$ cat src/rtl/linear_interpolator.sv
// linear_interpolator: expands each input sample into L output samples that
// ramp linearly from the previous input to the current one.
//   clk, rst_n       : clock, asynchronous active-low reset
//   flush            : synchronous clear of stored samples and any emission
//   in_data/in_valid/in_ready    : sample input handshake (in_ready is comb)
//   out_data/out_valid/out_ready : interpolated output handshake
//   out_last         : marks the phase L-1 sample of each group
module linear_interpolator #(
   parameter int unsigned DATA_WIDTH = 8,
   parameter int unsigned L          = 4,
   parameter int unsigned LOG2_L     = 2
) (
   input  logic                  clk,
   input  logic                  rst_n,
   input  logic                  flush,
   input  logic [DATA_WIDTH-1:0] in_data,
   input  logic                  in_valid,
   output logic                  in_ready,
   output logic [DATA_WIDTH-1:0] out_data,
   output logic                  out_valid,
   input  logic                  out_ready,
   output logic                  out_last
);

   localparam int unsigned SUM_W = DATA_WIDTH + LOG2_L + 1;
   localparam int unsigned WGT_W = LOG2_L + 1;

   localparam logic [1:0] ST_PRIME = 2'd0;
   localparam logic [1:0] ST_WAIT  = 2'd1;
   localparam logic [1:0] ST_EMIT  = 2'd2;

   localparam logic [LOG2_L-1:0] PHASE_LAST = LOG2_L'(L - 1);

   // Reject inconsistent L / LOG2_L at elaboration.
   generate
      if ((L < 2) || (L != (32'd1 << LOG2_L))) begin : g_bad_l
         $error("linear_interpolator: L must be a power of two >= 2 equal to 2**LOG2_L");
      end
   endgenerate

   logic [1:0]            state_q, state_d;
   logic [DATA_WIDTH-1:0] prev_q, prev_d;
   logic [DATA_WIDTH-1:0] cur_q, cur_d;
   logic [LOG2_L-1:0]     phase_q, phase_d;

   logic                  emit;
   logic                  at_last;
   logic                  in_xfer;
   logic                  out_xfer;
   logic [WGT_W-1:0]      wgt_cur;
   logic [WGT_W-1:0]      wgt_prev;
   logic [SUM_W-1:0]      wsum;

   assign emit    = (state_q == ST_EMIT);
   assign at_last = (phase_q == PHASE_LAST);

   // Accept a new sample whenever idle, or on the final beat of a group.
   assign in_ready = !emit || (at_last && out_ready);
   assign in_xfer  = in_valid && in_ready;
   assign out_xfer = emit && out_ready;

   // Weighted sum is always non-negative and bounded by (2**DATA_WIDTH-1)*L.
   always_comb begin
      wgt_cur  = WGT_W'(phase_q);
      wgt_prev = WGT_W'(L) - wgt_cur;
      wsum     = SUM_W'(prev_q) * SUM_W'(wgt_prev) + SUM_W'(cur_q) * SUM_W'(wgt_cur);
   end

   assign out_valid = emit;
   assign out_last  = emit && at_last;
   assign out_data  = emit ? DATA_WIDTH'(wsum >> LOG2_L) : '0;

   // Next-state logic.
   always_comb begin
      state_d = state_q;
      prev_d  = prev_q;
      cur_d   = cur_q;
      phase_d = phase_q;
      if (flush) begin
         state_d = ST_PRIME;
         phase_d = '0;
         prev_d  = '0;
         cur_d   = '0;
      end else begin
         case (state_q)
            ST_PRIME: begin
               if (in_xfer) begin
                  cur_d   = in_data;
                  state_d = ST_WAIT;
               end
            end
            ST_WAIT: begin
               if (in_xfer) begin
                  prev_d  = cur_q;
                  cur_d   = in_data;
                  phase_d = '0;
                  state_d = ST_EMIT;
               end
            end
            ST_EMIT: begin
               if (out_xfer) begin
                  if (!at_last) begin
                     phase_d = phase_q + LOG2_L'(1);
                  end else if (in_xfer) begin
                     // Start the next group with no idle cycle.
                     prev_d  = cur_q;
                     cur_d   = in_data;
                     phase_d = '0;
                  end else begin
                     state_d = ST_WAIT;
                  end
               end
            end
            default: begin
               state_d = ST_PRIME;
               phase_d = '0;
            end
         endcase
      end
   end

   // State registers.
   always_ff @(posedge clk or negedge rst_n) begin
      if (!rst_n) begin
         state_q <= ST_PRIME;
         prev_q  <= '0;
         cur_q   <= '0;
         phase_q <= '0;
      end else begin
         state_q <= state_d;
         prev_q  <= prev_d;
         cur_q   <= cur_d;
         phase_q <= phase_d;
      end
   end

endmodule

$ cat config.mk
export PLATFORM = ihp-sg13g2
export DESIGN_NAME = linear_interpolator
export DESIGN_NICKNAME = d
export VERILOG_FILES = /design/src/rtl/linear_interpolator.sv
export SDC_FILE = /design/constraint.sdc
export NUM_CORES = 1
export LEC_CHECK = 0
export BUFFER_PORTS_ARGS = -buffer_cell sg13g2_buf_2
export CORE_ASPECT_RATIO = 1.4
export CORE_MARGIN = 18
export CORE_UTILIZATION = 55
export CTS_CLUSTER_DIAMETER = 50
export DETAILED_ROUTE_END_ITERATION = 8
export PLACE_DENSITY = 0.78
export SYNTH_ARGS = -nofsm -noshare
export SYNTH_HDL_FRONTEND = slang
export SYNTH_SLANG_ARGS = --single-unit
$ cat constraint.sdc
create_clock -name clk -period 2.6 [get_ports clk]
set_input_delay 0.39 -clock clk [delete_from_list [all_inputs] [get_ports clk]]
set_output_delay 0.39 -clock clk [all_outputs]
set_load 0.05 [all_outputs]
$ cat ihp-sg13g2_excerpts/config.mk
# Some lines of ihp-sg13g2/config.mk
# A value set with ?= is a default, which the design's own settings replace.
export DONT_USE_CELLS += \
sg13g2_lgcp_1 \
sg13g2_sighold \
sg13g2_slgcp_1 \
sg13g2_dfrbp_2
export IO_PLACER_V ?= Metal2
export IO_PLACER_H ?= Metal3
export MIN_ROUTING_LAYER    ?= Metal2
export MAX_ROUTING_LAYER    ?= Metal5
$ cat ihp-sg13g2_excerpts/tech.lef
# Some lines of ihp-sg13g2/lef/sg13g2_tech.lef
LAYER Metal2
  TYPE ROUTING ;
  DIRECTION VERTICAL ;
  PITCH 0.48 ;
  WIDTH 0.20 ;
END Metal2
LAYER Metal3
  TYPE ROUTING ;
  DIRECTION HORIZONTAL ;
  PITCH 0.42 ;
  WIDTH 0.20 ;
END Metal3
LAYER Metal4
  TYPE ROUTING ;
  DIRECTION VERTICAL ;
  PITCH 0.48 ;
  WIDTH 0.20 ;
END Metal4
LAYER Metal5
  TYPE ROUTING ;
  DIRECTION HORIZONTAL ;
  PITCH 0.42 ;
  WIDTH 0.20 ;
END Metal5
# Some lines of ihp-sg13g2/lef/sg13g2_stdcell.lef
SITE CoreSite
  CLASS CORE ;
  SIZE 0.48 BY 3.78 ;
END CoreSite
$ cat ihp-sg13g2_excerpts/setRC.tcl
# Some lines of ihp-sg13g2/setRC.tcl
# Resistance in kohm and capacitance in pF, per um of wire. Final timing uses extracted values instead.
set_layer_rc -layer Metal2 -resistance 2.53519E-03 -capacitance 1.69121E-04
set_layer_rc -layer Metal3 -resistance 1.54329E-03 -capacitance 1.82832E-04
set_layer_rc -layer Metal4 -resistance 6.31424E-04 -capacitance 1.66454E-04
set_layer_rc -layer Metal5 -resistance 6.84051E-04 -capacitance 8.57431E-05
set_wire_rc -signal -resistance 2.07259E-03 -capacitance 1.73072E-04
set_wire_rc -clock -resistance 2.48603E-03 -capacitance 1.44812E-04
$ cat ihp-sg13g2_excerpts/cells.lib
/* Parts of the Liberty data used for synthesis and timing (excerpt, values as in the source).
   Cells: for some kinds of gate, the type with the most total area after synthesis of the first
   run. Some cells of the worst setup path after synthesis of the first run are included. Some of
   that path's arcs have their delay table, with only the index points near the path's slews and
   loads. Where several tables fit an arc's edges, the slowest sets its delay; tables that set no
   delay on this path are left out. Everything else is left out. */
/* ihp-sg13g2/lib/sg13g2_stdcell_typ_1p20V_25C.lib */
library (sg13g2_stdcell_typ_1p20V_25C) {
  delay_model : table_lookup;
  capacitive_load_unit (1,pf);
  leakage_power_unit : "1pW";
  time_unit : "1ns";
  voltage_unit : "1V";
  nom_temperature : 25;
  nom_voltage : 1.2;
  operating_conditions (sg13g2_stdcell_typ_1p20V_25C) {
    process : 1;
    temperature : 25;
    voltage : 1.2;
  }
  lu_table_template (TIMING_DELAY_7x7ds1) {
    variable_1 : input_net_transition;
    variable_2 : total_output_net_capacitance;
  }
  cell (sg13g2_a221oi_1) {
    area : 14.5152;
    pin (Y) {
      direction : "output";
      function : "!((A1*A2)+(B1*B2)+C1)";
      max_capacitance : 0.3;
      timing () {
        related_pin : "B2";
        timing_sense : negative_unate;
        timing_type : combinational;
        when : "(A1 * !A2 * B1 * !C1)";
        cell_rise (TIMING_DELAY_7x7ds1) {
          index_1 ("0.0186, 0.0966");
          index_2 ("0.001, 0.0234, 0.039");
          values ( \
            "0.107336, 0.3069, 0.444153", \
            "0.136267, 0.33759, 0.475176" \
          );
        }
      }
    }
    pin (A1) {
      direction : "input";
      capacitance : 0.00296655;
      rise_capacitance : 0.00294125;
      fall_capacitance : 0.00299185;
    }
    pin (A2) {
      direction : "input";
      capacitance : 0.00300247;
      rise_capacitance : 0.00305076;
      fall_capacitance : 0.00295419;
    }
    pin (B1) {
      direction : "input";
      capacitance : 0.00292453;
      rise_capacitance : 0.00291621;
      fall_capacitance : 0.00293285;
    }
    pin (B2) {
      direction : "input";
      capacitance : 0.00302059;
      rise_capacitance : 0.00308525;
      fall_capacitance : 0.00295594;
    }
    pin (C1) {
      direction : "input";
      capacitance : 0.0028559;
      rise_capacitance : 0.00293337;
      fall_capacitance : 0.00277843;
    }
  }
  cell (sg13g2_buf_8) {
    area : 23.5872;
    pin (X) {
      direction : "output";
      function : "A";
      max_capacitance : 2.4;
      timing () {
        related_pin : "A";
        timing_sense : positive_unate;
        timing_type : combinational;
        cell_rise (TIMING_DELAY_7x7ds1) {
          index_1 ("0.0186, 0.0966");
          index_2 ("0.001, 0.1872");
          values ( \
            "0.0558704, 0.128711", \
            "0.0936785, 0.167695" \
          );
        }
      }
    }
    pin (A) {
      direction : "input";
      capacitance : 0.00856578;
      rise_capacitance : 0.00870885;
      fall_capacitance : 0.00842272;
    }
  }
  cell (sg13g2_dfrbpq_1) {
    area : 48.9888;
    cell_leakage_power : 510.516;
    pin (Q) {
      direction : "output";
      function : "IQ";
      max_capacitance : 0.3;
    }
    pin (CLK) {
      direction : "input";
      capacitance : 0.00276968;
      rise_capacitance : 0.00296935;
      fall_capacitance : 0.00253673;
    }
    pin (D) {
      direction : "input";
      capacitance : 0.00141962;
      rise_capacitance : 0.00140953;
      fall_capacitance : 0.00142972;
    }
    pin (RESET_B) {
      direction : "input";
      capacitance : 0.00508666;
      rise_capacitance : 0.00509659;
      fall_capacitance : 0.00507838;
    }
    ff (IQ,IQN) {
      clear : "RESET_B'";
      clocked_on : "CLK";
      next_state : "D";
    }
  }
  cell (sg13g2_nand2_1) {
    area : 7.2576;
    cell_leakage_power : 81.2456;
    pin (Y) {
      direction : "output";
      function : "!(A*B)";
      max_capacitance : 0.3;
    }
    pin (A) {
      direction : "input";
      capacitance : 0.00288593;
      rise_capacitance : 0.00292764;
      fall_capacitance : 0.00284422;
    }
    pin (B) {
      direction : "input";
      capacitance : 0.00297812;
      rise_capacitance : 0.00309603;
      fall_capacitance : 0.0028602;
    }
  }
  cell (sg13g2_nor4_2) {
    area : 21.7728;
    pin (Y) {
      direction : "output";
      function : "!(A+B+C+D)";
      max_capacitance : 0.6;
      timing () {
        related_pin : "A";
        timing_sense : negative_unate;
        timing_type : combinational;
        cell_rise (TIMING_DELAY_7x7ds1) {
          index_1 ("0.0186, 0.0966");
          index_2 ("0.001, 0.0468");
          values ( \
            "0.111204, 0.386114", \
            "0.13666, 0.41212" \
          );
        }
      }
    }
    pin (A) {
      direction : "input";
      capacitance : 0.00575888;
      rise_capacitance : 0.00569235;
      fall_capacitance : 0.0058254;
    }
    pin (B) {
      direction : "input";
      capacitance : 0.00571716;
      rise_capacitance : 0.00569981;
      fall_capacitance : 0.0057345;
    }
    pin (C) {
      direction : "input";
      capacitance : 0.00567206;
      rise_capacitance : 0.00570015;
      fall_capacitance : 0.00564397;
    }
    pin (D) {
      direction : "input";
      capacitance : 0.00553397;
      rise_capacitance : 0.00571868;
      fall_capacitance : 0.00534926;
    }
  }
  cell (sg13g2_o21ai_1) {
    area : 9.072;
    cell_leakage_power : 126.64;
    pin (Y) {
      direction : "output";
      function : "!((A1+A2)*B1)";
      max_capacitance : 0.3;
      timing () {
        related_pin : "B1";
        timing_sense : negative_unate;
        timing_type : combinational;
        when : "(!A1 * A2)";
        cell_fall (TIMING_DELAY_7x7ds1) {
          index_1 ("0.0186, 0.0966");
          index_2 ("0.001, 0.0234");
          values ( \
            "0.0305325, 0.125421", \
            "0.0513187, 0.164905" \
          );
        }
      }
    }
    pin (A1) {
      direction : "input";
      capacitance : 0.00337155;
      rise_capacitance : 0.00346418;
      fall_capacitance : 0.00327892;
    }
    pin (A2) {
      direction : "input";
      capacitance : 0.0033406;
      rise_capacitance : 0.00352754;
      fall_capacitance : 0.00315366;
    }
    pin (B1) {
      direction : "input";
      capacitance : 0.00320963;
      rise_capacitance : 0.00329962;
      fall_capacitance : 0.00311964;
    }
  }
  cell (sg13g2_or4_1) {
    area : 14.5152;
    pin (X) {
      direction : "output";
      function : "(A+B+C+D)";
      max_capacitance : 0.3;
      timing () {
        related_pin : "B";
        timing_sense : positive_unate;
        timing_type : combinational;
        cell_fall (TIMING_DELAY_7x7ds1) {
          index_1 ("0.0186, 0.0966, 0.174");
          index_2 ("0.001, 0.0234, 0.039");
          values ( \
            "0.181325, 0.268258, 0.309495", \
            "0.207851, 0.294941, 0.336359", \
            "0.227657, 0.315357, 0.35701" \
          );
        }
      }
    }
    pin (A) {
      direction : "input";
      capacitance : 0.00258785;
      rise_capacitance : 0.00260102;
      fall_capacitance : 0.00257468;
    }
    pin (B) {
      direction : "input";
      capacitance : 0.00249715;
      rise_capacitance : 0.00253225;
      fall_capacitance : 0.00246206;
    }
    pin (C) {
      direction : "input";
      capacitance : 0.00246439;
      rise_capacitance : 0.00251537;
      fall_capacitance : 0.00241342;
    }
    pin (D) {
      direction : "input";
      capacitance : 0.00238229;
      rise_capacitance : 0.00248657;
      fall_capacitance : 0.00227801;
    }
  }
  cell (sg13g2_xnor2_1) {
    area : 14.5152;
    cell_leakage_power : 194.767;
    pin (Y) {
      direction : "output";
      function : "!(A^B)";
      max_capacitance : 0.3;
    }
    pin (A) {
      direction : "input";
      capacitance : 0.00562179;
      rise_capacitance : 0.00565498;
      fall_capacitance : 0.0055886;
    }
    pin (B) {
      direction : "input";
      capacitance : 0.00508831;
      rise_capacitance : 0.00510961;
      fall_capacitance : 0.00506701;
    }
  }
}
[Use of the excerpt's cells after synthesis of the first run]
Cells by type
  dfrbpq_1: count 20, area of all instances 979.8 sq um
  o21ai_1: count 48, area of all instances 435.5 sq um
  nand2_1: count 46, area of all instances 333.8 sq um
  xnor2_1: count 21, area of all instances 304.8 sq um
  buf_8: count 4, area of all instances 94.3 sq um
  a221oi_1: count 5, area of all instances 72.6 sq um
  or4_1: count 4, area of all instances 58.1 sq um
  nor4_2: count 2, area of all instances 43.5 sq um
  other types (29): count 252, area of all instances 2546.9 sq um
  total: count 402, area of all instances 4869.3 sq um

[Slew, load and delay along the worst setup path after synthesis of the first run]
No wires, ideal clock.
Start of the path
  path type: register to output
  clock arrival at the launching flip-flop: 0.0000 ns
Arcs
  dfrbpq_1: arc CLK to Q, edges rise to rise, input transition 0.0000 ns, fanout 1, load 0.0173 pF, arc delay 0.1948 ns, arrival at the output 0.1948 ns
  buf_16: arc A to X, edges rise to rise, input transition 0.0798 ns, fanout 10, load 0.0403 pF, arc delay 0.0934 ns, arrival at the output 0.2882 ns
  buf_8: arc A to X, edges rise to rise, input transition 0.0267 ns, fanout 10, load 0.0417 pF, arc delay 0.0757 ns, arrival at the output 0.3640 ns
  buf_8: arc A to X, edges rise to rise, input transition 0.0343 ns, fanout 10, load 0.0287 pF, arc delay 0.0744 ns, arrival at the output 0.4384 ns
  o21ai_1: arc B1 to Y, edges rise to fall, input transition 0.0284 ns, fanout 1, load 0.0024 pF, arc delay 0.0393 ns, arrival at the output 0.4776 ns
  or4_1: arc C to X, edges fall to fall, input transition 0.0359 ns, fanout 3, load 0.0142 pF, arc delay 0.2230 ns, arrival at the output 0.7007 ns
  nor4_2: arc A to Y, edges fall to rise, input transition 0.0778 ns, fanout 2, load 0.0049 pF, arc delay 0.1538 ns, arrival at the output 0.8545 ns
  or2_2: arc B to X, edges rise to rise, input transition 0.1076 ns, fanout 3, load 0.0146 pF, arc delay 0.1275 ns, arrival at the output 0.9820 ns
  a21oi_2: arc A1 to Y, edges rise to fall, input transition 0.0470 ns, fanout 4, load 0.0121 pF, arc delay 0.0710 ns, arrival at the output 1.0530 ns
  a221oi_1: arc B2 to Y, edges fall to rise, input transition 0.0586 ns, fanout 3, load 0.0090 pF, arc delay 0.1934 ns, arrival at the output 1.2464 ns
  a21oi_1: arc A1 to Y, edges rise to fall, input transition 0.1827 ns, fanout 1, load 0.0025 pF, arc delay 0.0966 ns, arrival at the output 1.3431 ns
  or4_1: arc B to X, edges fall to fall, input transition 0.0638 ns, fanout 2, load 0.0080 pF, arc delay 0.2239 ns, arrival at the output 1.5669 ns
  a221oi_1: arc A1 to Y, edges fall to rise, input transition 0.0580 ns, fanout 1, load 0.0500 pF, arc delay 0.5574 ns, arrival at the output 2.1243 ns
At the end point
  data arrival time: 2.1243 ns
  required time: 2.2100 ns
  path slack: 0.0857 ns

==> results of run 1 <==
-- routing by layer --
metal   part of all wire [%]  up-vias  routed length, µm  track usage (%)
Metal1                     -     1537                  -                -
Metal4                   6.6        0                637           0.2828
Metal2                    57     1300               5445            22.57
Metal3                    37      105               3528            9.918
Metal5                     0        -                  0                0
-- power by group --
| group | switching, mW | internal, mW |
|---|---|---|
| clock | 0.0629 | 0.0706 |
| sequential | 0.0342 | 0.457 |
| combinational | 0.323 | 0.301 |
| total | 0.420 | 0.829 |
-- cells by family (layout without fill, tap and decap cells) --
| kind of cell | after synthesis | count (layout) | share of synthesized area [%] |
|---|---|---|---|
| multiplexers | 12 | 12 | 4.881 |
| AO/OA/AOI/OAI | 104 | 104 | 21.27 |
| flip-flops | 20 | 20 | 20.12 |
| buffers and inverters | 49 | 122 | 10.47 |
| XOR/XNOR | 29 | 29 | 8.645 |
| AND/OR/NAND/NOR | 188 | 188 | 34.62 |
-- registers in the layout, indices dropped and copies added, names as in the netlist --
register	cells
cur_q	8
prev_q	8
phase_q	2
state_q	2
-- final timing paths --
kind	from	to	depth (start not counted)
worst min-delay path	flush	state_q[1]	2
worst min register to register	cur_q[4]	cur_q[4]	2
worst max-delay path	phase_q[1]	out_data[7]	13
min in group asynchronous	rst_n	state_q[0]	1
max in group asynchronous	rst_n	cur_q[0]	4
worst max register to register	state_q[0]	prev_q[4]	9
-- final cells by class --
type                       count  area, µm²  share of cell area (%)
sequential                    20      987.0                   18.09
clock buffer                   5      72.58                   1.330
inverter                      14      78.02                   1.430
timing repair buffer         103      907.2                   16.62
multi-input combinational    333       3413                   62.53
-- metrics by stage --
stage / utilization (%) / hold slack [ns] / power (mW) / cell area, µm²
after floorplan: - / 0.3015 / 0.9653 / 4870
after global placement: 58.14 / 0.3258 / 1.007 / 5048
after detailed placement: 58.14 / 0.3358 / 1.018 / 5048
after CTS: 60.88 / 0.3374 / 1.206 / 5285
after global routing: 62.86 / 0.3500 / 1.326 / 5458
final: 62.86 / 0.3460 / 1.249 / 5458
-- placed cells by master (no fill, tap or decap), types with 15 or more instances in the layout --
cell type	n
buf_1	67
o21ai_1	48
nand2_1	44
nor2_1	30
nand2b_1	29
buf_2	27
a21oi_1	24
xnor2_1	21
and2_1	17
dfrbpq_1	16
a22oi_1	15
-- repair_timing --
item | CTS | global route
setup buffers | 13 | 14
endpoints found under the hold margin | 0 | 0
gates cloned | 0 | 0
pin swaps | 15 | 17
endpoints found under the setup margin | 3 | 4
gates resized for setup | 15 | 14
==> impl_metrics.ini, run 1 <==
[run_status]
status = finished, final reports clean

[worst_setup_path]
slowest_delay_ns = 0.23
required_ns = 2.21
end_kind = output pin
cpMaxStageDelayCell = or4_1
cp_max_fo = 8
path_class = flip-flop to output pin
path_cells = buf_4 > buf_2 > nand2_2 > nand2b_1 > nand2_1 > mux2_1 > nor4_2 > a21oi_1 > a21oi_2 > a21oi_1 > or4_1 > a221oi_1 > buf_4
worst_setup_path_start_kind = flip-flop
path_delay_family = simple AND/OR/NAND/NOR gates
critPathBufInv = 3
reg2reg_setup_slack_ns = 1.04
worstPathArrival_ns = 2.19

[placed_design]
port_buffers = 23
place_hpwl_um = 7428
dp_slack_ns = 0.05048
placed_cells = 443
place.gp.congestion = 0.4807

[floorplan]
io_pins = 24
taps = 0
start_util_pct = 56.09
core_um2 = 8682
die_h_um = 147.3
dieArea_um2 = 17020
rows = 29
die_width_um = 115.5

[clock_tree]
htree_levels = 2
numCtsBuffers = 5
clk_latency_ns = 0.19
ctsHoldBuffers = 0
path_clk_slew_ns = 0.04
ctsRootBufferMaster = buf_4
cts_buffer_depth = 2
cts_tree = done
cts.sinks = 20

[power_and_ir_drop]
p_leak_nw = 221.5
p_per_area_nw_per_um2 = 228.8
irDropWorstVdd_uv = 2631

[synthesis]
synth.distinct_cells = 37
synth_flop_cell = dfrbpq_1
synth_top_area_share_pct = 20.12
netlist_top_cells_count = o21ai_1, nand2_1, nor2_1, nand2b_1, a21oi_1
yosysSeqAreaShare_pct = 20.12
syn-cell-area_um2 = 4870
synth_most_common_cell = o21ai_1
netlist_top_cells_area = dfrbpq_1, o21ai_1, nand2_1
yosys_warnings = 1
avgSynthCellArea_um2 = 12.11
syn_nets = 415
synth_cells = 402
synth_top_area_cell = dfrbpq_1
synth-seq-cells = 20

[sta]
fin_skew_ns = 0.004710
period_share_pct = 99.23
tightest_slew_ns = 0.2219
fin_ws_ns = 0.01998
drv_slew = 0
final.setup.tns_ns = 0
setup_violations = 0
timing.final.crit_period_ns = 2.580
hold_viol = 0
clock.fmax_mhz = 387.6
drv_fanout = 0
rsz0062_at_grt = true
slew_headroom_pct = 91.15

[global_routing]
antenna_found_initial = 0
grt_pass1_vias = 2752
grt_max_degree = 9
overflow = 0
track_usage_pct = 7.718
grt_pass1_wl_um = 15580

[drt]
drtIter0Drc = 222
ant_nets = 0
totalWireLength_um = 9611
drc = 0
post_drt_via_cell_ratio = 6.194
dr.pass1.iters = 4
vias = 2942
wl_per_cell_um = 20.23

[finish]
syn_to_final_growth_pct = 12.07
antennaDiodeCount = 0
nNetsFinal = 490
stdcell_count = 475
layout-drive-gt1-share_pct = 12.63
n_fill_cell = 514

[worst_hold_path]
hp-class = input pin to flip-flop

[flow_run]
cap_violations = 0
No activity file was read; power rests on OpenSTA's default activity.
==> inputs of run 2 (changes only) <==
Settings changed: CORE_ASPECT_RATIO 1.4 to 1.5, SKIP_CTS_REPAIR_TIMING set to 1.
==> run 2 against run 1 <==
  * The run now ends with negative setup slack unresolved
  * Total power decreased by 1.3%
  * Sequential power about the same
  * Wire length increased by 4.3%
  * Clock skew about the same
  * Largest cell class unchanged
  * First-iteration DRC count increased by 22%
  * Largest power group unchanged
  * Via count increased by 4.3%
  * Global-route usage about the same
  * Core utilization increased by 1.2 points
  * Combinational power decreased by 3%
  * Worst setup slack got worse by 0.18 ns
  * Critical path type unchanged
==> impl_metrics.ini, run 2 (synthesis gave the netlist of run 1 again) <==
[drt]
dr.pass1.iters = 4
wl_per_cell_um = 20.62
post_drt_via_cell_ratio = 6.313
totalWireLength_um = 10020
vias = 3068
ant_nets = 0
drtIter0Drc = 271
drc = 0

[global_routing]
grt.metal2_usage_pct = 22.42
grt_pass1_vias = 2558
metal3_usage_pct = 9.454
antenna_found_initial = 0
grt_pass1_wl_um = 15370
top_usage_layer = Metal2
use_metal4_pct = 0.1889
track_usage_pct = 7.681
grt_max_degree = 9
overflow = 0

[worst_setup_path]
startpoint = phase_q[0]
worst_setup_path_start_kind = flip-flop
path_delay_family = buffers and inverters
worstPathArrival_ns = 2.37
reg2reg_from = phase_q[0]
critPathBufInv = 16
end_kind = output pin
cp_common_cell = buf_1
path_class = flip-flop to output pin
slowest_delay_ns = 0.21
path_cells = buf_8 > and2_2 > o21ai_1 > nand3_1 > buf_1 > buf_1 > buf_1 > buf_1 > buf_1 > buf_1 > buf_1 > buf_1 > buf_1 > buf_1 > buf_1 > buf_1 > buf_1 > buf_1 > nand2_1 > xor2_1 > xnor2_1 > nor2_1 > buf_4
required_ns = 2.21
cp_max_fo = 7
cpMaxStageDelayCell = dfrbpq_2

[placed_design]
place.gp.congestion = 0.4880
dp_slack_ns = 0.1048
place_hpwl_um = 7483
port_buffers = 23
placed_cells = 437

[power_and_ir_drop]
total_power_mw = 1.233
clock_power_share_pct = 11.2
power_switching_mw = 0.4181
swShare_pct = 33.92
p_int_mw = 0.8143
p_per_area_nw_per_um2 = 222.4
comb_power_share_pct = 49.1
irDropWorstVdd_uv = 3953
p_leak_nw = 220.4
pwr-share-seq_pct = 39.7

[worst_hold_path]
hp-class = flip-flop to flip-flop
min_from = prev_q[6]

[floorplan]
io_pins = 24
dieArea_um2 = 17070
core_um2 = 8655
die_width_um = 112.8
die_h_um = 151.2
taps = 0
rows = 30
start_util_pct = 56.27

[sta]
hold_viol = 0
drv_fanout = 0
period_share_pct = 106.2
slew_headroom_pct = 89.78
clock.fmax_mhz = 362.2
tightest_slew_ns = 0.2563
rsz0062_at_grt = true
fin_skew_ns = 0.004425
setup_violations = 3
fin_hold_ws_ns = 0.3132
fin_ws_ns = -0.1608
drv_slew = 0
timing.final.crit_period_ns = 2.761

[clock_tree]
clk_latency_ns = 0.19
htree_levels = 2
cts_buffer_depth = 2
cts_tree = done
ctsRootBufferMaster = buf_4
numCtsBuffers = 5
path_clk_slew_ns = 0.04
cts.sinks = 20

[finish]
n_fill_cell = 490
nNetsFinal = 501
stdcell_count = 486
largestRegisters = cur_q: 8 flops, prev_q: 8 flops
syn_to_final_growth_pct = 13.82
antennaDiodeCount = 0
layout-drive-gt1-share_pct = 12.35
final_common_cell = buf_1
final_cell_mix = buf_1, o21ai_1, nand2_1, nor2_1, nand2b_1
final_util_pct = 64.05

[flow_run]
cap_violations = 0

[run_status]
status = finished with violations
violations = negative setup slack
==> run 2: layer usage <==
layer   part of all wire, %  routed length, µm
Metal5                    0                  0
Metal4                  8.0                800
Metal3                   35               3542
Metal2                   57               5680
==> run 2: area by class of cell <==
type / instances / area (µm²) / area share (%)
Multi-Input combinational cell: 333 / 3404 / 61.41
Clock buffer: 5 / 72.58 / 1.309
Sequential cell: 20 / 987.0 / 17.81
Inverter: 14 / 78.02 / 1.408
Timing Repair Buffer: 114 / 1002 / 18.07
==> run 2: power by group through the flow <==
stage	sequential [mW]	clock (mW)	combinational (mW)
2_1_floorplan	0.470	0	0.496
5_1_grt	0.493	0.152	0.661
6_report	0.489	0.138	0.605
4_1_cts	0.485	0.141	0.530
3_3_place_gp	0.488	0	0.518
3_5_place_dp	0.490	0	0.528
==> run 2: final timing paths <==
| path | end | depth (start not counted) | slack [ns] |
|---|---|---|---|
| max in group asynchronous | phase_q[1] | 2 | 1.85 |
| min | prev_q[6] | 1 | 0.31 |
| min reg2reg | prev_q[6] | 1 | 0.31 |
| max | out_data[0] | 23 | -0.16 |
| min in group asynchronous | cur_q[5] | 1 | 0.42 |
| max reg2reg | prev_q[1] | 12 | 0.81 |
==> run 2: stage by stage <==
step | area, µm² | TNS [ns]
6_report | 5543 | -0.2467
5_1_grt | 5543 | -0.8589
3_3_place_gp | 5008 | 0
3_5_place_dp | 5008 | 0
4_1_cts | 5080 | -0.2031
2_1_floorplan | 4870 | 0
==> inputs of run 3 (changes only) <==
Settings changed: MAX_ROUTING_LAYER set to Metal4.
Clock period 2.6 ns to 2.97 ns, I/O delays scaled along.
==> run 3 against run 2 <==
  * The flow now finishes without violations
  * Flip-flop and latch count unchanged
  * Core utilization decreased by 4.5 points
  * First-iteration DRC count decreased by 15%
  * Total power decreased by 17%
  * Critical endpoint is now out_data[6]
  * Largest power group unchanged
==> impl_metrics.ini, run 3 (synthesis gave the netlist of run 1 again) <==
[global_routing]
antenna_found_initial = 0
grt_pass1_vias = 2562
track_usage_pct = 9.995
grt_pass1_wl_um = 14810
overflow = 0
grt_max_degree = 9

[floorplan]
rows = 30
die_width_um = 112.8
start_util_pct = 56.27
core_um2 = 8655
die_h_um = 151.2
taps = 0
io_pins = 24
dieArea_um2 = 17070

[finish]
stdcell_count = 447
largestRegisters = cur_q: 8 flops, prev_q: 8 flops
final_cell_mix = o21ai_1, nand2_1, buf_1, buf_2, nor2_1
fin_area_um2 = 5149
final_util_pct = 59.50
syn_to_final_growth_pct = 5.738
n_fill_cell = 528
nNetsFinal = 462
layout-drive-gt1-share_pct = 11.86
antennaDiodeCount = 0
final_common_cell = o21ai_1

[placed_design]
place.gp.congestion = 0.5839
placedInstanceArea_um2 = 4946
placed_cells = 431
place_hpwl_um = 7329
port_buffers = 23

[power_and_ir_drop]
irDropWorstVdd_uv = 3281
p_per_area_nw_per_um2 = 198.8
p_leak_nw = 235.4
total_power_mw = 1.024

[sta]
fin_skew_ns = 0.002876
drv_fanout = 0
drv_slew = 0
clock.fmax_mhz = 361.6
timing.final.crit_period_ns = 2.765
hold_viol = 0
fin_hold_ws_ns = 0.2993
slew_headroom_pct = 90.73
setup_violations = 0
tightest_slew_ns = 0.2324
period_share_pct = 93.11

[worst_hold_path]
holdPathStages = 2
holdPathEnd = cur_q[4]
hp-class = flip-flop to flip-flop
min_from = cur_q[4]

[worst_setup_path]
r2r_end = prev_q[1]
reg2reg_from = phase_q[1]
required_ns = 2.52
critPathBufInv = 3
path_class = flip-flop to output pin
reg2reg_setup_slack_ns = 1.22
worst_setup_path_start_kind = flip-flop
worstPathArrival_ns = 2.32
end_kind = output pin
path_cells = buf_4 > nand3b_1 > a21o_1 > a21o_1 > a221oi_1 > or2_2 > a21oi_2 > a221oi_1 > a21oi_1 > or4_1 > buf_1 > mux2_1 > buf_2
cpMaxStageDelayCell = or4_1
path_delay_family = compound AO/OA/AOI/OAI gates
cp_max_fo = 8
slowest_delay_ns = 0.24
reg2reg_depth = 11

[drt]
ant_nets = 0
drc = 0
vias = 2803
totalWireLength_um = 9043
wl_per_cell_um = 20.23
drtIter0Drc = 231
dr.pass1.iters = 4
post_drt_via_cell_ratio = 6.271

[flow_run]
cap_violations = 0

[run_status]
status = finished, final reports clean

[clock_tree]
cts_buffer_depth = 2
ctsRootBufferMaster = buf_4
htree_levels = 2
cts.sinks = 20
path_clk_slew_ns = 0.04
cts_tree = done
numCtsBuffers = 5
clk_latency_ns = 0.18
run 3: cell count changes in the layout (fill, tap and decap cells not counted):
| cell | change |
|---|---|
| nor2b_1 | +2 |
| nand2_1 | +1 |
| buf_8 | -5 |
| a21oi_2 | -1 |
| buf_4 | -3 |
| nor2b_2 | -2 |
| buf_1 | -36 |
| buf_2 | +5 |
| a21oi_1 | +1 |
| nand2_2 | -1 |
run 3: how the worst max path moves through the flow:
stage,startpoint,to,depth (start not counted)
after floorplan,phase_q[0],out_data[7],12
after global placement,phase_q[0],out_data[7],14
after detailed placement,phase_q[0],out_data[7],14
after CTS,phase_q[0],out_data[7],14
after global routing,phase_q[0],out_data[7],14
final,phase_q[0],out_data[6],13
run 3: power breakdown:
group	switching, mW	internal [mW]
Sequential	0.0267	0.400
Combinational	0.265	0.217
Clock	0.0535	0.0617
run 3: final cells by class:
class	count	area, µm²	area share (%)
Timing Repair Buffer	75	624.2	12.12
Inverter	14	78.02	1.515
Sequential cell	20	987.0	19.17
Clock buffer	5	72.58	1.409
Multi-Input combinational cell	333	3387	65.79
run 3: worst min-delay path, cell delays in order (launching register included):
cell and delay [ns]:
dfrbpq_1 0.19, nand2_1 0.04, o21ai_1 0.04
run 3: per-stage QoR:
| step | setup slack (ns) | setup TNS, ns |
|---|---|---|
| after floorplan | 0.4002 | 0 |
| after global placement | 0.2517 | 0 |
| after detailed placement | 0.1904 | 0 |
| after CTS | -0.01600 | -0.01600 |
| after global routing | -0.008408 | -0.008408 |
| final | 0.2047 | 0 |
run 3: per-layer routing:
metal   global-route usage [%]  routed length [µm]  part of all wire (%)
Metal2                   20.72                5117                    57
Metal3                   9.411                3346                    37
Metal4                       0                 579                   6.4
Metal5                       -                   0                     0
